`src/rtl/button_event_gen.sv`:
```
// Turns debounced button levels into press and auto-repeat move events,
// delivered through a single-entry valid/ready holding register.
module button_event_gen #(
  parameter int unsigned HOLD_CYCLES   = 25_000_000,
  parameter int unsigned REPEAT_CYCLES = 10_000_000,
  parameter int unsigned CNT_W         = 32
) (
  input  logic       clk,
  input  logic       reset,
  input  logic [3:0] btn,
  output logic       evt_valid,
  input  logic       evt_ready,
  output logic [1:0] evt_code,
  output logic       evt_repeat,
  output logic       evt_drop,
  output logic       multi_err
);

  typedef enum logic [1:0] {
    IDLE    = 2'd0,
    HOLD    = 2'd1,
    REPEAT  = 2'd2,
    LOCKOUT = 2'd3
  } state_t;

  localparam logic [CNT_W-1:0] HOLD_LAST   = CNT_W'(HOLD_CYCLES - 1);
  localparam logic [CNT_W-1:0] REPEAT_LAST = CNT_W'(REPEAT_CYCLES - 1);

  state_t           state, state_nxt;
  logic [CNT_W-1:0] cnt, cnt_nxt, limit;
  logic [3:0]       latched;
  logic             btn_multi, btn_one;
  logic             gen, gen_rep, multi_nxt;
  logic [1:0]       gen_code;

  // Clearing the lowest set bit leaves a nonzero value only if two or more bits were set.
  assign btn_multi = (btn & (btn - 4'd1)) != 4'd0;
  assign btn_one   = (btn != 4'd0) && !btn_multi;

  function automatic logic [1:0] btn_index(input logic [3:0] v);
    if (v[3])      return 2'd3;
    else if (v[2]) return 2'd2;
    else if (v[1]) return 2'd1;
    else           return 2'd0;
  endfunction

  assign gen_code = btn_index((state == IDLE) ? btn : latched);

  always_comb begin
    // NOTE: every output of this block gets a default first so no path leaves one unassigned (no latch).
    state_nxt = state;
    cnt_nxt   = cnt;
    limit     = HOLD_LAST;
    gen       = 1'b0;
    gen_rep   = 1'b0;
    multi_nxt = 1'b0;
    case (state)
      IDLE: begin
        if (btn_one) begin
          gen       = 1'b1;
          state_nxt = HOLD;
          cnt_nxt   = '0;
        end else if (btn_multi) begin
          multi_nxt = 1'b1;
          state_nxt = LOCKOUT;
          cnt_nxt   = '0;
        end
      end
      HOLD, REPEAT: begin
        limit = (state == HOLD) ? HOLD_LAST : REPEAT_LAST;
        if (btn == latched) begin
          if (cnt == limit) begin
            gen       = 1'b1;
            gen_rep   = 1'b1;
            state_nxt = REPEAT;
            cnt_nxt   = '0;
          end else begin
            cnt_nxt = cnt + 1'b1;
          end
        end else if (btn == 4'd0) begin
          state_nxt = IDLE;
          cnt_nxt   = '0;
        end else begin
          multi_nxt = btn_multi;
          state_nxt = LOCKOUT;
          cnt_nxt   = '0;
        end
      end
      LOCKOUT: begin
        if (btn == 4'd0) begin
          state_nxt = IDLE;
          cnt_nxt   = '0;
        end
      end
      default: begin
        state_nxt = IDLE;
        cnt_nxt   = '0;
      end
    endcase
  end

  // NOTE: sequential state uses non-blocking assignments so every register sees pre-edge values.
  always_ff @(posedge clk or negedge reset) begin
    if (!reset) begin
      state      <= IDLE;
      cnt        <= '0;
      latched    <= 4'd0;
      evt_valid  <= 1'b0;
      evt_code   <= 2'd0;
      evt_repeat <= 1'b0;
      evt_drop   <= 1'b0;
      multi_err  <= 1'b0;
    end else begin
      state     <= state_nxt;
      cnt       <= cnt_nxt;
      multi_err <= multi_nxt;
      evt_drop  <= 1'b0;
      if (state == IDLE && btn_one) latched <= btn;

      // A full register that is being drained on this edge can take the new event directly.
      if (gen) begin
        if (!evt_valid || evt_ready) begin
          evt_valid  <= 1'b1;
          evt_code   <= gen_code;
          evt_repeat <= gen_rep;
        end else begin
          evt_drop <= 1'b1;
        end
      end else if (evt_ready) begin
        evt_valid <= 1'b0;
      end
    end
  end

endmodule

```
`config.mk`:
```
export PLATFORM = asap7
export DESIGN_NAME = button_event_gen
export DESIGN_NICKNAME = d
export VERILOG_FILES = /design/src/rtl/button_event_gen.sv
export SDC_FILE = /design/constraint.sdc
export NUM_CORES = 1
export LEC_CHECK = 0
export BUFFER_PORTS_ARGS = -buffer_cell BUFx4_ASAP7_75t_R
export CORE_MARGIN = 1.2
export CORE_UTILIZATION = 60
export CORNER = BC
export DETAILED_ROUTE_END_ITERATION = 8
export PLACE_DENSITY = 0.86
export SLEW_MARGIN = 15
export SYNTH_ARGS = -nofsm -noshare
export SYNTH_HDL_FRONTEND = slang
export SYNTH_SLANG_ARGS = --single-unit
```
`constraint.sdc`:
```
# times in ps, capacitances in fF
create_clock -name clk -period 340 [get_ports clk]
set_input_delay 0 -clock clk [delete_from_list [all_inputs] [get_ports clk]]
set_output_delay 0 -clock clk [all_outputs]
set_load 2 [all_outputs]
```
`asap7_excerpts/config.mk`:
```
# Some lines of asap7/config.mk
# A value set with ?= is a default, which the design's own settings replace.
export DONT_USE_CELLS          = *x1p*_ASAP7* *xp*_ASAP7*
export DONT_USE_CELLS          += SDF* ICG*
export MIN_ROUTING_LAYER       ?= M2
export MIN_CLK_ROUTING_LAYER   ?= M4
export MAX_ROUTING_LAYER       ?= M7
```
`asap7_excerpts/tech.lef`:
```
# Some lines of asap7/lef/asap7_tech_1x_201209.lef
LAYER M2
  TYPE ROUTING ;
  DIRECTION HORIZONTAL ;
  WIDTH 0.018 ;
  PITCH 0.045 0.036 ;
END M2
LAYER M3
  TYPE ROUTING ;
  DIRECTION VERTICAL ;
  PITCH 0.036 ;
  WIDTH 0.018 ;
END M3
LAYER M4
  TYPE ROUTING ;
  DIRECTION HORIZONTAL ;
  PITCH 0.048 ;
  WIDTH 0.024 ;
END M4
LAYER M5
  TYPE ROUTING ;
  DIRECTION VERTICAL ;
  PITCH 0.048 ;
  WIDTH 0.024 ;
END M5
LAYER M6
  TYPE ROUTING ;
  DIRECTION HORIZONTAL ;
  PITCH 0.064 ;
  WIDTH 0.032 ;
END M6
LAYER M7
  TYPE ROUTING ;
  DIRECTION VERTICAL ;
  PITCH 0.064 ;
  WIDTH 0.032 ;
  TYPE ROUTING ;
  DIRECTION VERTICAL ;
END M7
# Some lines of asap7/lef/asap7sc7p5t_28_R_1x_220121a.lef
SITE asap7sc7p5t
  CLASS CORE ;
  SIZE 0.054 BY 0.270 ;
END asap7sc7p5t
```
`asap7_excerpts/setRC.tcl`:
```
# Some lines of asap7/setRC.tcl
# Resistance in kohm and capacitance in fF, per um of wire. Final timing uses extracted values instead.
set_layer_rc -layer M2 -resistance 4.62311E-02 -capacitance 1.84542E-01
set_layer_rc -layer M3 -resistance 3.63251E-02 -capacitance 1.53955E-01
set_layer_rc -layer M4 -resistance 2.03083E-02 -capacitance 1.89434E-01
set_layer_rc -layer M5 -resistance 1.93005E-02 -capacitance 1.71593E-01
set_layer_rc -layer M6 -resistance 1.18619E-02 -capacitance 1.76146E-01
set_layer_rc -layer M7 -resistance 1.25311E-02 -capacitance 1.47030E-01
set_wire_rc -signal -resistance 3.23151E-02 -capacitance 1.73323E-01
set_wire_rc -clock -resistance 5.13971E-02 -capacitance 1.44549E-01
```
`asap7_excerpts/cells.lib`:
```
/* Excerpt of the cell library that the flow read, with its values unchanged. Cells: for some kinds
   of gate, the type with the most total area after synthesis (run 1). It also covers part of the
   worst setup path after synthesis (run 1). Delay tables are given for some arcs of that path. The
   other tables are samples, cut to their first index points. All files have the units and
   conditions of the first. Other cells, attributes and tables are omitted. */
/* asap7/lib/NLDM/asap7sc7p5t_INVBUF_RVT_FF_nldm_220122.lib.gz */
library (asap7sc7p5t_INVBUF_RVT_FF_nldm_211120) {
  delay_model : table_lookup;
  capacitive_load_unit (1,ff);
  leakage_power_unit : "1pW";
  time_unit : "1ps";
  voltage_unit : "1V";
  nom_temperature : 0;
  nom_voltage : 0.77;
  operating_conditions (PVT_0P77V_0C) {
    process : 1;
    temperature : 0;
    voltage : 0.77;
  }
  lu_table_template (delay_template_7x7_x1) {
    variable_1 : input_net_transition;
    variable_2 : total_output_net_capacitance;
  }
  cell (BUFx6f_ASAP7_75t_R) {
    area : 0.1458;
    pin (Y) {
      direction : output;
      function : "A";
      max_capacitance : 184.32;
      timing () {
        related_pin : "A";
        timing_sense : positive_unate;
        timing_type : combinational;
        cell_fall (delay_template_7x7_x1) {
          index_1 ("5, 10, 20, 40, 80, 160, 320");
          index_2 ("2.88, 5.76, 11.52, 23.04, 46.08, 92.16, 184.32");
          values ( \
            "11.6621, 13.293, 16.0337, 20.8956, 30.1405, 48.369, 84.7359", \
            "13.3651, 14.9841, 17.745, 22.5971, 31.841, 50.0699, 86.4332", \
            "16.4406, 18.0847, 20.795, 25.6444, 34.9128, 53.1437, 89.5148", \
            "20.8547, 22.59, 25.426, 30.38, 39.6808, 57.9089, 94.2168", \
            "27.0463, 28.9333, 31.9833, 37.1106, 46.4456, 64.7215, 101.006", \
            "35.7222, 37.8226, 41.1084, 46.4533, 55.8543, 74.0139, 110.301", \
            "48.2373, 50.5824, 54.2681, 60.1279, 69.7688, 87.9994, 124.265" \
          );
        }
      }
    }
    pin (A) {
      direction : input;
      capacitance : 1.33316;
      rise_capacitance : 1.33316;
      fall_capacitance : 1.32962;
    }
  }
}
/* asap7/lib/NLDM/asap7sc7p5t_OA_RVT_FF_nldm_211120.lib.gz */
library (asap7sc7p5t_OA_RVT_FF_nldm_211120) {
  cell (OAI21x1_ASAP7_75t_R) {
    area : 0.11664;
    leakage_power () {
      value : 91.5746;
    }
    pin (Y) {
      direction : output;
      function : "(!A1 * !A2) + (!B)";
      max_capacitance : 46.08;
    }
    pin (A1) {
      direction : input;
      capacitance : 1.23921;
      rise_capacitance : 1.23921;
      fall_capacitance : 1.22492;
    }
    pin (A2) {
      direction : input;
      capacitance : 1.07892;
      rise_capacitance : 1.07761;
      fall_capacitance : 1.07892;
    }
    pin (B) {
      direction : input;
      capacitance : 1.37889;
      rise_capacitance : 1.37827;
      fall_capacitance : 1.37889;
    }
  }
}
/* asap7/lib/NLDM/asap7sc7p5t_SIMPLE_RVT_FF_nldm_211120.lib.gz */
library (asap7sc7p5t_SIMPLE_RVT_FF_nldm_250407) {
  lu_table_template (delay_template_7x7) {
    variable_1 : input_net_transition;
    variable_2 : total_output_net_capacitance;
  }
  cell (AND3x1_ASAP7_75t_R) {
    area : 0.08748;
    cell_leakage_power : 64.4823;
    leakage_power () {
      value : 64.4823;
    }
    pin (Y) {
      direction : output;
      function : "(A * B * C)";
      max_capacitance : 46.08;
    }
    pin (A) {
      direction : input;
      capacitance : 0.653322;
      rise_capacitance : 0.652422;
      fall_capacitance : 0.653322;
    }
    pin (B) {
      direction : input;
      capacitance : 0.612447;
      rise_capacitance : 0.612447;
      fall_capacitance : 0.601276;
    }
    pin (C) {
      direction : input;
      capacitance : 0.645417;
      rise_capacitance : 0.645417;
      fall_capacitance : 0.633478;
    }
  }
  cell (NAND2x1_ASAP7_75t_R) {
    area : 0.08748;
    cell_leakage_power : 73.0228;
    leakage_power () {
      value : 73.0228;
    }
    pin (Y) {
      direction : output;
      function : "(!A) + (!B)";
      max_capacitance : 46.08;
    }
    pin (A) {
      direction : input;
      capacitance : 1.07898;
      rise_capacitance : 1.07898;
      fall_capacitance : 1.04531;
    }
    pin (B) {
      direction : input;
      capacitance : 1.08055;
      rise_capacitance : 1.07894;
      fall_capacitance : 1.08055;
    }
  }
  cell (OR4x1_ASAP7_75t_R) {
    area : 0.10206;
    pin (Y) {
      direction : output;
      function : "(A) + (B) + (C) + (D)";
      max_capacitance : 46.08;
      timing () {
        related_pin : "C";
        timing_sense : positive_unate;
        timing_type : combinational;
        cell_fall (delay_template_7x7) {
          index_1 ("5, 10, 20, 40, 80, 160, 320");
          index_2 ("0.72, 1.44, 2.88, 5.76, 11.52, 23.04, 46.08");
          values ( \
            "25.011, 27.8934, 32.5978, 40.5182, 54.6336, 81.568, 134.871", \
            "25.9044, 28.7735, 33.4832, 41.4054, 55.5268, 82.4623, 135.765", \
            "27.6714, 30.5369, 35.2469, 43.1719, 57.2928, 84.2386, 137.544", \
            "30.6466, 33.6204, 38.3894, 46.3987, 60.5524, 87.5018, 140.802", \
            "35.292, 38.3431, 43.2666, 51.441, 65.8672, 92.9728, 146.29", \
            "43.4682, 46.7068, 51.8352, 60.2463, 74.8031, 102.075, 155.58", \
            "58.0273, 61.5575, 67.1063, 75.9418, 90.8791, 118.162, 171.656" \
          );
        }
      }
    }
    pin (A) {
      direction : input;
      capacitance : 0.65693;
      rise_capacitance : 0.65693;
      fall_capacitance : 0.65538;
    }
    pin (B) {
      direction : input;
      capacitance : 0.613645;
      rise_capacitance : 0.602144;
      fall_capacitance : 0.613645;
    }
    pin (C) {
      direction : input;
      capacitance : 0.612334;
      rise_capacitance : 0.599666;
      fall_capacitance : 0.612334;
    }
    pin (D) {
      direction : input;
      capacitance : 0.630443;
      rise_capacitance : 0.61667;
      fall_capacitance : 0.630443;
    }
  }
}
/* asap7/lib/NLDM/asap7sc7p5t_SEQ_RVT_FF_nldm_220123.lib */
library (asap7sc7p5t_SEQ_RVT_FF_nldm_220123) {
  power_lut_template (passive_power_template_7x1) {
    variable_1 : input_transition_time;
  }
  cell (DFFASRHQNx1_ASAP7_75t_R) {
    area : 0.37908;
    leakage_power () {
      value : 190.671;
    }
    pin (QN) {
      direction : output;
      function : "IQN";
      max_capacitance : 46.08;
    }
    pin (CLK) {
      direction : input;
      capacitance : 0.503152;
      rise_capacitance : 0.503152;
      fall_capacitance : 0.502958;
      internal_power () {
        when : "(!D * !RESETN * !SETN * !QN)";
        rise_power (passive_power_template_7x1) {
          index_1 ("5, 10");
          values ( \
            "0.3345, 0.32966" \
          );
        }
      }
    }
    pin (D) {
      direction : input;
      capacitance : 0.623429;
      rise_capacitance : 0.623429;
      fall_capacitance : 0.620511;
    }
    pin (RESETN) {
      direction : input;
      capacitance : 0.802909;
      rise_capacitance : 0.802909;
      fall_capacitance : 0.800303;
    }
    pin (SETN) {
      direction : input;
      capacitance : 1.16446;
      rise_capacitance : 1.16211;
      fall_capacitance : 1.16446;
    }
    ff (IQN,IQNN) {
      clear : "!SETN";
      clocked_on : "CLK";
      next_state : "!D";
      preset : "!RESETN";
    }
  }
}
```
Yosys cells after proc, flatten, opt, wreduce, memory -nomap -nowiden
Index checks and enable logic that the tools add are counted.

storage, ports and cells
  input bits = 7
  word-level logic and storage cells = 68
  flip-flop bits (word level) = 44
  output and inout port bits = 6

operators by class
  $add $sub $neg = 2
  reductions and logical operators = 15
  equality and inequality tests = 9
  bitwise logic cells = 1
  muxes and demuxes = 33

operator list
  cell                     number
  $mux W32                 5
  $pmux W32 S3             1
  $add A32 B1 Y32 const B  1
  $eq A32 B25 Y1           1
  $mux W25                 1
  $mux W2                  8
  $mux W1                  14
  $reduce_bool A4 Y1       2
  $ne A3 B3 Y1 const B     2
  $pmux W2 S3              1
  $reduce_and A2 Y1        3
  $and A4 B4 Y4            1
  $eq A2 B2 Y1 const B     2
  $eq A4 B4 Y1             1
  $logic_not A4 Y1         1
  $mux W4                  1
  $pmux W1 S2              2
  $sub A4 B1 Y4 const B    1
  $reduce_and A3 Y1        1
  $eq A2 B1 Y1 const B     1
  $logic_and A1 B1 Y1      2
  $logic_not A1 Y1         2
  $logic_not A2 Y1         1
  $ne A2 B1 Y1 const B     1
  4 further kinds          4

Depth between registers and ports, before layout
Gate-level depths: netlist (run 1).

  depth in word-level cells = 9
  gate-level depth with buffers = 8
  mapped depth without buffers = 6

Worst setup path before layout (run 1)
Ideal clock, no wire load.

  path kind = register to register
  start point = register cnt[4]
  end point = register cnt[27]
  path slack = 106.9 ps
  clock period less this slack = 233.1 ps
  stages on the path, launching flop included = 8
  library setup time = 14.8 ps
  path buffers = 1
  arrival = 218.3 ps
  required time = 325.2 ps
  path through = DFFASRHQNx1 OR3x2 OR3x2 OR3x2 OR4x1 BUFx6f OAI21x1 AND3x2

between the ends
  word-level cells in the longest chain between the ends = 4
  elaborated cells on any way between the ends = 5
  those cells by class = add/sub (1); eq/ne (1); mux (3)

RTL lines
  element                                            RTL line  RTL
  from (decl)                                        30        logic [CNT_W-1:0] cnt, cnt_nxt, limit;
  from (signal assigned)                             115       cnt <= cnt_nxt;
  $add A32 B1 Y32 or $eq A32 B25 Y1 (tied branches)  78, 72
  $mux W32 *                                         72        if (cnt == limit) begin
  $mux W32 *                                         71        if (btn == latched) begin
  $pmux W32 S3 *                                     57        case (state)

Mark *: on every way between the ends. The rest lies on a longest branch, timed or not.
A chain may end at the register's enable or synchronous reset.

Worst setup path after layout (run 1)
  start point = register state[1]
  end point = register cnt[27]

between the ends
  word-level cells in the longest chain between the ends = 6
  elaborated cells on any way between the ends = 13
  those cells by class = eq/ne (6); mux (4); reduce/logical (3)

RTL lines
  element                 RTL line  RTL
  from (decl)             29        state_t state, state_nxt;
  from (signal assigned)  114       state <= state_nxt;
  $eq A2 B1 Y1            -
  $mux W25                70        limit = (state == HOLD) ? HOLD_LAST : REPEAT_LAST;
  $eq A32 B25 Y1          72
  $mux W32                72
  $mux W32                71
  $pmux W32 S3            57

Several ways; a longest one is shown, not always the timed one.

Use of the excerpt's cells after synthesis (run 1)
cells by type
  library cell      number  area (µm²)
  DFFASRHQNx1       44      16.680
  OAI21x1           17      1.983
  AND3x1            18      1.575
  NAND2x1           17      1.487
  OR4x1             9       0.919
  BUFx6f            1       0.146
  other types (31)  176     17.379
  total             282     40.168

Slew, load and delay along the worst setup path after synthesis (run 1)
Ideal clock, no wire load.

start of the path
  path kind = register to register
  launch clock arrival = 0.0 ps

arc by arc
  library cell  timing arc  transitions   slew at the input (ps)  load (fF)  arc delay (ps)
  DFFASRHQNx1   CLK -> QN   rise -> fall  0.0                     4.14       49.4
  OR3x2         A -> Y      fall -> fall  32.8                    3.02       33.5
  OR3x2         C -> Y      fall -> fall  14.7                    3.64       30.3
  OR3x2         C -> Y      fall -> fall  16.0                    3.10       29.6
  OR4x1         C -> Y      fall -> fall  14.5                    1.33       29.1
  BUFx6f        A -> Y      fall -> fall  13.1                    8.44       17.2
  OAI21x1       A1 -> Y     fall -> rise  10.7                    0.65       9.1
  AND3x2        C -> Y      rise -> rise  10.8                    0.62       20.0

at the end point
  arrival = 218.3 ps
  required time = 325.2 ps
  path slack = 106.9 ps

==> results_dict.tcl, run 1 <==
set metrics [dict create \
    fin_util_pct 72.3 \
    die_w_um 10.6 \
    leakage_nw 22.7 \
    antennaDiodeCount 0 \
    detailedPlacementHpwl_um 517 \
    m3_length_um 365 \
    area_delta_synth_final_pct 14.1 \
    drv_cap 0 \
    post_synth_and_or_nand_nor_area_fraction_pct 29.0 \
    clkSinkCount 44 \
    timing_max_transition_violations_final 0 \
    grt_use_total_pct 7.97 \
    synth_compound_gate_area_share_pct 17.5 \
    ff2ff_setup_slack_ps 66 \
    grt_overflow_total 0 \
    detail_route.wirelength.m2_um 255 \
    clock_transition_time_at_the_flip_flop_clock_pins_of_the_worst_setup_and_hold_paths_ps 27 \
    arrival_time_at_the_worst_endpoint_ps 302 \
    synth_xor_xnor_area_share_pct 5.74 \
    placement_rows 29 \
    detail_route.first_pass.iterations 4 \
    cts_inserted_buffers 5 \
    drt_wl_total_um 711 \
    cp-end-kind "flop" \
    run_status "finished clean" \
    critPathKind "flop to flop" \
    grt_start_max_net_pins 45 \
    wire_per_inst_um 1.75 \
    cellPowerDensity_nw_per_um2 12200 \
    vdd_drop_max_uv 4070 \
    via_per_inst 7.06 \
    count_of_placed_standard_cells_in_the_final_layout_fillers_left_out 406 \
    post_synth_fa_ha_maj_area_fraction_pct 0.980 \
    tightest_slew_ps 153 \
    final_nets 355 \
    fp.dieArea_um2 112 \
    ctsResizeCount 0 \
    synthDistinctLibCells 37 \
    avgSynthCellArea_um2 0.142 \
    synth.cell_area_um2 40.2 \
    worst-endpoint-required_ps 368 \
    sort_of_element_at_the_start_of_the_critical_path "flop" \
    floorplan.initialDensity_pct 63.3 \
    dieHeight_um 10.6 \
    worst_skew_pair.late_latency_ps 41 \
    timing.clock.skew_ps 4.66 \
    achievable-frequency_ghz 3.66 \
    fraction_of_layout_cells_with_a_size_suffix_above_1_pct 31.6 \
    report.final.setup_viol 0 \
    post_route_minimum_period_ps 274 \
    first_global_vias 2518 \
    slew-limit-headroom_pct 52.2 \
    crit_path_max_fanout 11 \
    synth.ff_latch_count 44 \
    core_area_um2 63.4 \
    worst_hold_path_type "primary input to flop" \
    route.m4.wl_um 74 \
    buffer_ports.inserted 12 \
    main_combinational_cell_family_by_area_after_synthesis "simple AND/OR/NAND/NOR gates" \
    globalplace.congestion 0.564 \
    cts.path.max_buffers 2 \
    totalNegativeSetupSlack_ps 0 \
    final.period_utilization_pct 80.5 \
    synth-warning-count 1 \
    tritoncts_clock_tree "built" \
    post_route_standard_cell_area_excluding_fillers_um2 45.8 \
    post-layout-total-power_uw 557 \
    cts_htree_levels 2 \
    dpl.cell_count 386 \
    floorplan.io_pins 13 \
    finalHoldViolations 0 \
    rsz_0062_raised_after_global_routing "no" \
    iter_0_drt_violations 53 \
    ys_seq_area_share_pct 41.5 \
    post-route-drc-count 0 \
    syn-instance-count 282 \
    vias 2866 \
    cell_at_the_root_of_the_clock_tree "BUFx2" \
    global_route_wire_length_before_repair_mm 1.16 \
    post_place_cell_area_um2 44.2 \
    antenna_violating_nets_post_route 0 \
]
final timing paths:
kind	from	endpoint	cells past startpoint
setup / recovery	state[1]$_DFFE_PN0P_	cnt[27]$_DFFE_PN0P_	6
hold / removal	evt_ready	evt_drop$_DFF_PN0_	5
setup reg to reg	state[1]$_DFFE_PN0P_	cnt[27]$_DFFE_PN0P_	6
hold reg to reg	evt_repeat$_DFFE_PN0P_	evt_repeat$_DFFE_PN0P_	2
max in group asynchronous	reset	evt_repeat$_DFFE_PN0P_	3
min in group asynchronous	reset	cnt[5]$_DFFE_PN0P_	3
synth_stat cells, drive strengths merged:
master	n	area, um2
OAI21	17	1.98
OA21	10	1.02
AND3	20	1.78
NOR2	16	1.40
AND4	8	0.816
AO211	1	0.233
OR4	12	1.27
NOR3	1	0.160
AND5	1	0.117
TIEHI	1	0.0437
OR3	21	1.98
AO21	7	0.612
OR5	2	0.233
AOI21	4	0.467
XNOR2	7	1.18
AO32	4	0.467
OR2	11	0.962
BUF	11	0.962
NAND3	2	0.321
OA211	16	1.87
MAJ	3	0.394
NAND2	18	1.63
INV	25	1.12
DFFASRHQN	44	16.7
AO31	1	0.233
XOR2	7	1.12
AND2	11	0.962
AO221	1	0.146
per-stage QoR:
step	setup slack [ps]	hold slack (ps)
after floorplan	107	-16.9
after global placement	77.0	17.5
after detailed placement	73.7	17.9
after CTS	69.5	1.78
after global routing	60.4	1.13
final	66.4	2.71
routing by layer:
| layer | up-vias | share of wire (%) | global-route usage (%) |
|---|---|---|---|
| M7 | - | 0 | 0 |
| M6 | 0 | 0 | 0 |
| M5 | 0 | 2.3 | 2.03 |
| M4 | 19 | 10 | 1.85 |
| M3 | 213 | 51 | 16.0 |
| M2 | 1560 | 36 | 18.9 |
| M1 | 1074 | - | - |
report_power, final:
| group | internal (mW) | switching, mW |
|---|---|---|
| Clock | 0.0464 | 0.0602 |
| Sequential | 0.162 | 0.0273 |
| Combinational | 0.125 | 0.136 |
final cells by class:
| class | instances | area, um2 |
|---|---|---|
| well taps | 58 | 1.69 |
| repair buffers | 27 | 2.35 |
| inverters | 25 | 1.12 |
| flip-flops and latches | 44 | 16.7 |
| clock buffers | 7 | 0.714 |
| fillers | 340 | 17.6 |
| tie cells | 44 | 1.92 |
| multi-input cells | 201 | 21.4 |
sequential cells by signal, summed over array words and instances, names as in the netlist:
| signal | cells |
|---|---|
| cnt | 32 |
| evt_repeat | 1 |
| multi_err | 1 |
| evt_valid | 1 |
| evt_drop | 1 |
| evt_code | 2 |
| state | 2 |
| latched | 4 |
repair_timing:
| item | in CTS | in global routing |
|---|---|---|
| hold endpoints to repair | 53 | 0 |
| setup endpoints to repair | 0 | 0 |
| setup buffers | 0 | 0 |
| hold buffers | 13 | 0 |
worst max-delay path, cell delays in order (launching register included):
cell	delay, ps
DFFASRHQNx1	77
NAND2x2	33
NOR2x1	23
OR3x2	33
OR4x1	51
OAI21x1	18
AND3x2	21
cells by family after synthesis:
logic type / Yosys count
XOR/XNOR: 14
adder cells (fa/ha/maj): 3
AO/OA/AOI/OAI: 61
buffers and inverters: 36
flip-flops: 44
other: 1
AND/OR/NAND/NOR: 123
cells in the final DEF (no fill, tap or decap), drive strengths merged, types with 16 or more instances in the layout:
cell,n
DFFASRHQN,44
TIEHI,44
BUF,34
INV,25
OR3,21
AND3,20
NAND2,18
OAI21,17
NOR2,16
OA211,16
(Power assumes the default switching activity.)
==> run 2, diff against run 1 <==
--- a/config.mk
+++ b/config.mk
@@ -5,12 +5,13 @@
 export SDC_FILE = /design/constraint.sdc
 export NUM_CORES = 1
 export LEC_CHECK = 0
+export ABC_AREA = 1
 export BUFFER_PORTS_ARGS = -buffer_cell BUFx4_ASAP7_75t_R
 export CORE_MARGIN = 1.2
-export CORE_UTILIZATION = 60
+export CORE_UTILIZATION = 57
 export CORNER = BC
 export DETAILED_ROUTE_END_ITERATION = 8
-export PLACE_DENSITY = 0.86
+export PLACE_DENSITY = 0.85
 export SLEW_MARGIN = 15
 export SYNTH_ARGS = -nofsm -noshare
 export SYNTH_HDL_FRONTEND = slang
==> constraint.sdc (replaced) <==
# times in ps, capacitances in fF
create_clock -name clk -period 240 [get_ports clk]
set_input_delay 0 -clock clk [delete_from_list [all_inputs] [get_ports clk]]
set_output_delay 0 -clock clk [all_outputs]
set_load 2 [all_outputs]
==> run 2 against run 1 <==
Compared with the run above:
- die area is 26% higher
- critical path depth increased by 5
- total power increased by 78%
- sequential share of layout area is 9.3 points lower
- clock skew decreased by 0.37 ps
- clock-buffer cell count stayed put
- area after synthesis is 27% higher
- worst setup slack lost 60 ps
- largest cell class unchanged
- largest power group unchanged
==> results_dict.tcl, run 2 <==
set metrics [dict create \
    cts_htree_levels 2 \
    clkSinkCount 44 \
    synth_commonest_cells "NAND2x1 (65), NOR2x1 (64), INVx1 (54)" \
    globalplace.congestion 0.635 \
    report.final.setup_viol 0 \
    holdPathEnd "latched[3]$_DFFE_PN0P_" \
    tightest_slew_ps 150 \
    achievable-frequency_ghz 4.29 \
    floorplan.io_pins 13 \
    finalHoldViolations 0 \
    clock_transition_time_at_the_flip_flop_clock_pins_of_the_worst_setup_and_hold_paths_ps 29 \
    cp-end-kind "flop" \
    tritoncts_clock_tree "built" \
    most_frequent_cell_after_synthesis "NAND2x1" \
    detailedPlacementHpwl_um 756 \
    synth_area_leader_cell "DFFASRHQNx1" \
    final.setup.worst_slack_ps 6.65 \
    critPathKind "flop to flop" \
    detail_route.first_pass.iterations 4 \
    critical_path.top_delay_family "simple AND/OR/NAND/NOR gates" \
    cell_at_the_root_of_the_clock_tree "BUFx2" \
    dpl.cell_count 538 \
    slowest_delay_ps 47 \
    min_path_cells 4 \
    worst_r2r_path_depth 11 \
    buffer_ports.inserted 12 \
    cellPowerDensity_nw_per_um2 16100 \
    worstPathBufferInverterCount 3 \
    dieHeight_um 11.9 \
    die_w_um 11.9 \
    synth.top_cells.by_area "DFFASRHQNx1 (33%), NAND2x1 (11%), NOR2x1 (11%)" \
    timing_max_transition_violations_final 0 \
    worst-endpoint-required_ps 267 \
    placement.setup.worst_slack_ps 5.76 \
    avgSynthCellArea_um2 0.130 \
    post-route-drc-count 0 \
    count_of_placed_standard_cells_in_the_final_layout_fillers_left_out 578 \
    regToRegEndpoint "cnt[14]$_DFFE_PN0P_" \
    cp_slowest_cell "DFFASRHQNx1" \
    totalNegativeSetupSlack_ps 0 \
    cts_inserted_buffers 5 \
    timing.hold.worst.start "btn[3]" \
    vias 3634 \
    reg.largest.list "cnt (32), latched (4)" \
    global_route_wire_length_before_repair_mm 1.56 \
    ff2ff_setup_slack_ps 7 \
    grt_start_max_net_pins 45 \
    registers.top_by_ff_count "cnt" \
    sort_of_element_at_the_start_of_the_critical_path "flop" \
    core_area_um2 86.3 \
    crit_top_cell "NOR2x1" \
    final.period_utilization_pct 97.2 \
    flip_flop_count_of_the_largest_register_all_copies_and_words_added 32 \
    via_per_inst 6.29 \
    vdd_drop_max_uv 7060 \
    commonest_cells_after_routing_fill_and_taps_aside "NOR2x1 (64), NAND2x1 (64), INVx1 (52), BUFx3 (46)" \
    crit-reg2reg-launch "state[0]$_DFFE_PN0P_" \
    grt_use_total_pct 8.62 \
    fin_hold_ws_ps 4.08 \
    grt_overflow_total 0 \
    antenna_violating_nets_post_route 0 \
    post_route_minimum_period_ps 233 \
    yosys_most_used_dff "DFFASRHQNx1" \
    synthDistinctLibCells 36 \
    run_status "finished clean" \
    slew-limit-headroom_pct 53.1 \
    ys_seq_area_share_pct 32.7 \
    floorplan.initialDensity_pct 59.2 \
    fraction_of_layout_cells_with_a_size_suffix_above_1_pct 31.2 \
    drv_cap 0 \
    area_delta_synth_final_pct 20.8 \
    drt_wl_total_um 988 \
    syn-instance-count 394 \
    yosysTopAreaCellShare_pct 32.7 \
    fp.dieArea_um2 141 \
    wire_per_inst_um 1.71 \
    arrival_time_at_the_worst_endpoint_ps 261 \
    crit_path_max_fanout 7 \
    worst_hold_path_type "primary input to flop" \
    first_global_vias 3332 \
    timing.clock.skew_ps 4.28 \
    synth-warning-count 1 \
    async_flop_share_pct 100 \
    iter_0_drt_violations 42 \
    leakage_nw 34.7 \
    placement_rows 34 \
    final_nets 517 \
    antennaDiodeCount 0 \
    synth.cell_area_um2 51.0 \
    critical_path_cell_sequence "BUFx3, BUFx6f, OAI21x1, NOR2x1, NOR2x1, NOR2x1, NAND2x1, NOR2x1, AOI21x1, BUFx6f, AND3x2" \
    worst_skew_pair.late_latency_ps 41 \
    synth.ff_latch_count 44 \
    cts.path.max_buffers 2 \
]
[run 2: metrics by stage]
step | cell area [um2] | total power [mW] | util [%]
floorplan | 52.9 | 0.683 | -
global placement | 57.9 | 0.755 | 67.1
detailed placement | 57.9 | 0.762 | 67.1
CTS | 59.5 | 0.921 | 69.0
global route | 61.6 | 1.02 | 71.5
finish | 61.6 | 0.990 | 71.5
[run 2: how the worst max path moves through the flow]
stage | depth (start not counted) | end | startpoint | slack, ps
3_5_place_dp | 10 | cnt[15]$_DFFE_PN0P_ | state[0]$_DFFE_PN0P_ | 6
6_report | 11 | cnt[14]$_DFFE_PN0P_ | state[0]$_DFFE_PN0P_ | 7
5_1_grt | 11 | cnt[14]$_DFFE_PN0P_ | state[0]$_DFFE_PN0P_ | -0.8
3_3_place_gp | 10 | cnt[14]$_DFFE_PN0P_ | state[0]$_DFFE_PN0P_ | 9
4_1_cts | 11 | cnt[15]$_DFFE_PN0P_ | cnt[10]$_DFFE_PN0P_ | 5
2_1_floorplan | 11 | cnt[27]$_DFFE_PN0P_ | state[0]$_DFFE_PN0P_ | 9
[run 2: metal layers]
layer / wire, um / track usage, %
M2: 357 / 20.0
M3: 533 / 18.7
M4: 81 / 1.30
M5: 17 / 1.64
M6: 0 / 0
M7: 0 / 0
[run 2: final cells by class]
cell class                 instances  area, um2
multi-input combinational        280       30.7
inverter                          60       2.84
clock buffer                       7      0.671
sequential                        44       16.7
fill                             443       24.6
timing repair buffer              75       6.85
tie                               44       1.92
tap                               68       1.98
[run 2: cells by family after synthesis]
kind of cell	after synthesis	synth area share [%]
AO/OA/AOI/OAI	55	11.9
other	1	0.0857
flip-flops	44	32.7
AND/OR/NAND/NOR	212	43.7
buffers and inverters	69	7.40
XOR/XNOR	13	4.14
[run 2: repair_timing]
action	4_1_cts	5_1_grt
hold buffers	11	1
endpoints found under the hold margin	54	1
resized for setup	0	9
pin swaps	0	9
cloned	0	1
setup endpoints to repair	1	17
setup buffers	2	18
[run 2: worst reg2reg max path, delay by kind of cell (launching register included)]
family / cells / stage delay (ps)
AND/OR/NAND/NOR: 6 / 83
buffers and inverters: 3 / 56
flip-flops: 1 / 47
AO/OA/AOI/OAI: 2 / 34
[run 2: report_power, final]
| group | switching [mW] | internal (mW) | total (mW) |
|---|---|---|---|
| combinational | 0.332 | 0.245 | 0.577 |
| clock | 0.0875 | 0.0618 | 0.149 |
| sequential | 0.0296 | 0.234 | 0.263 |
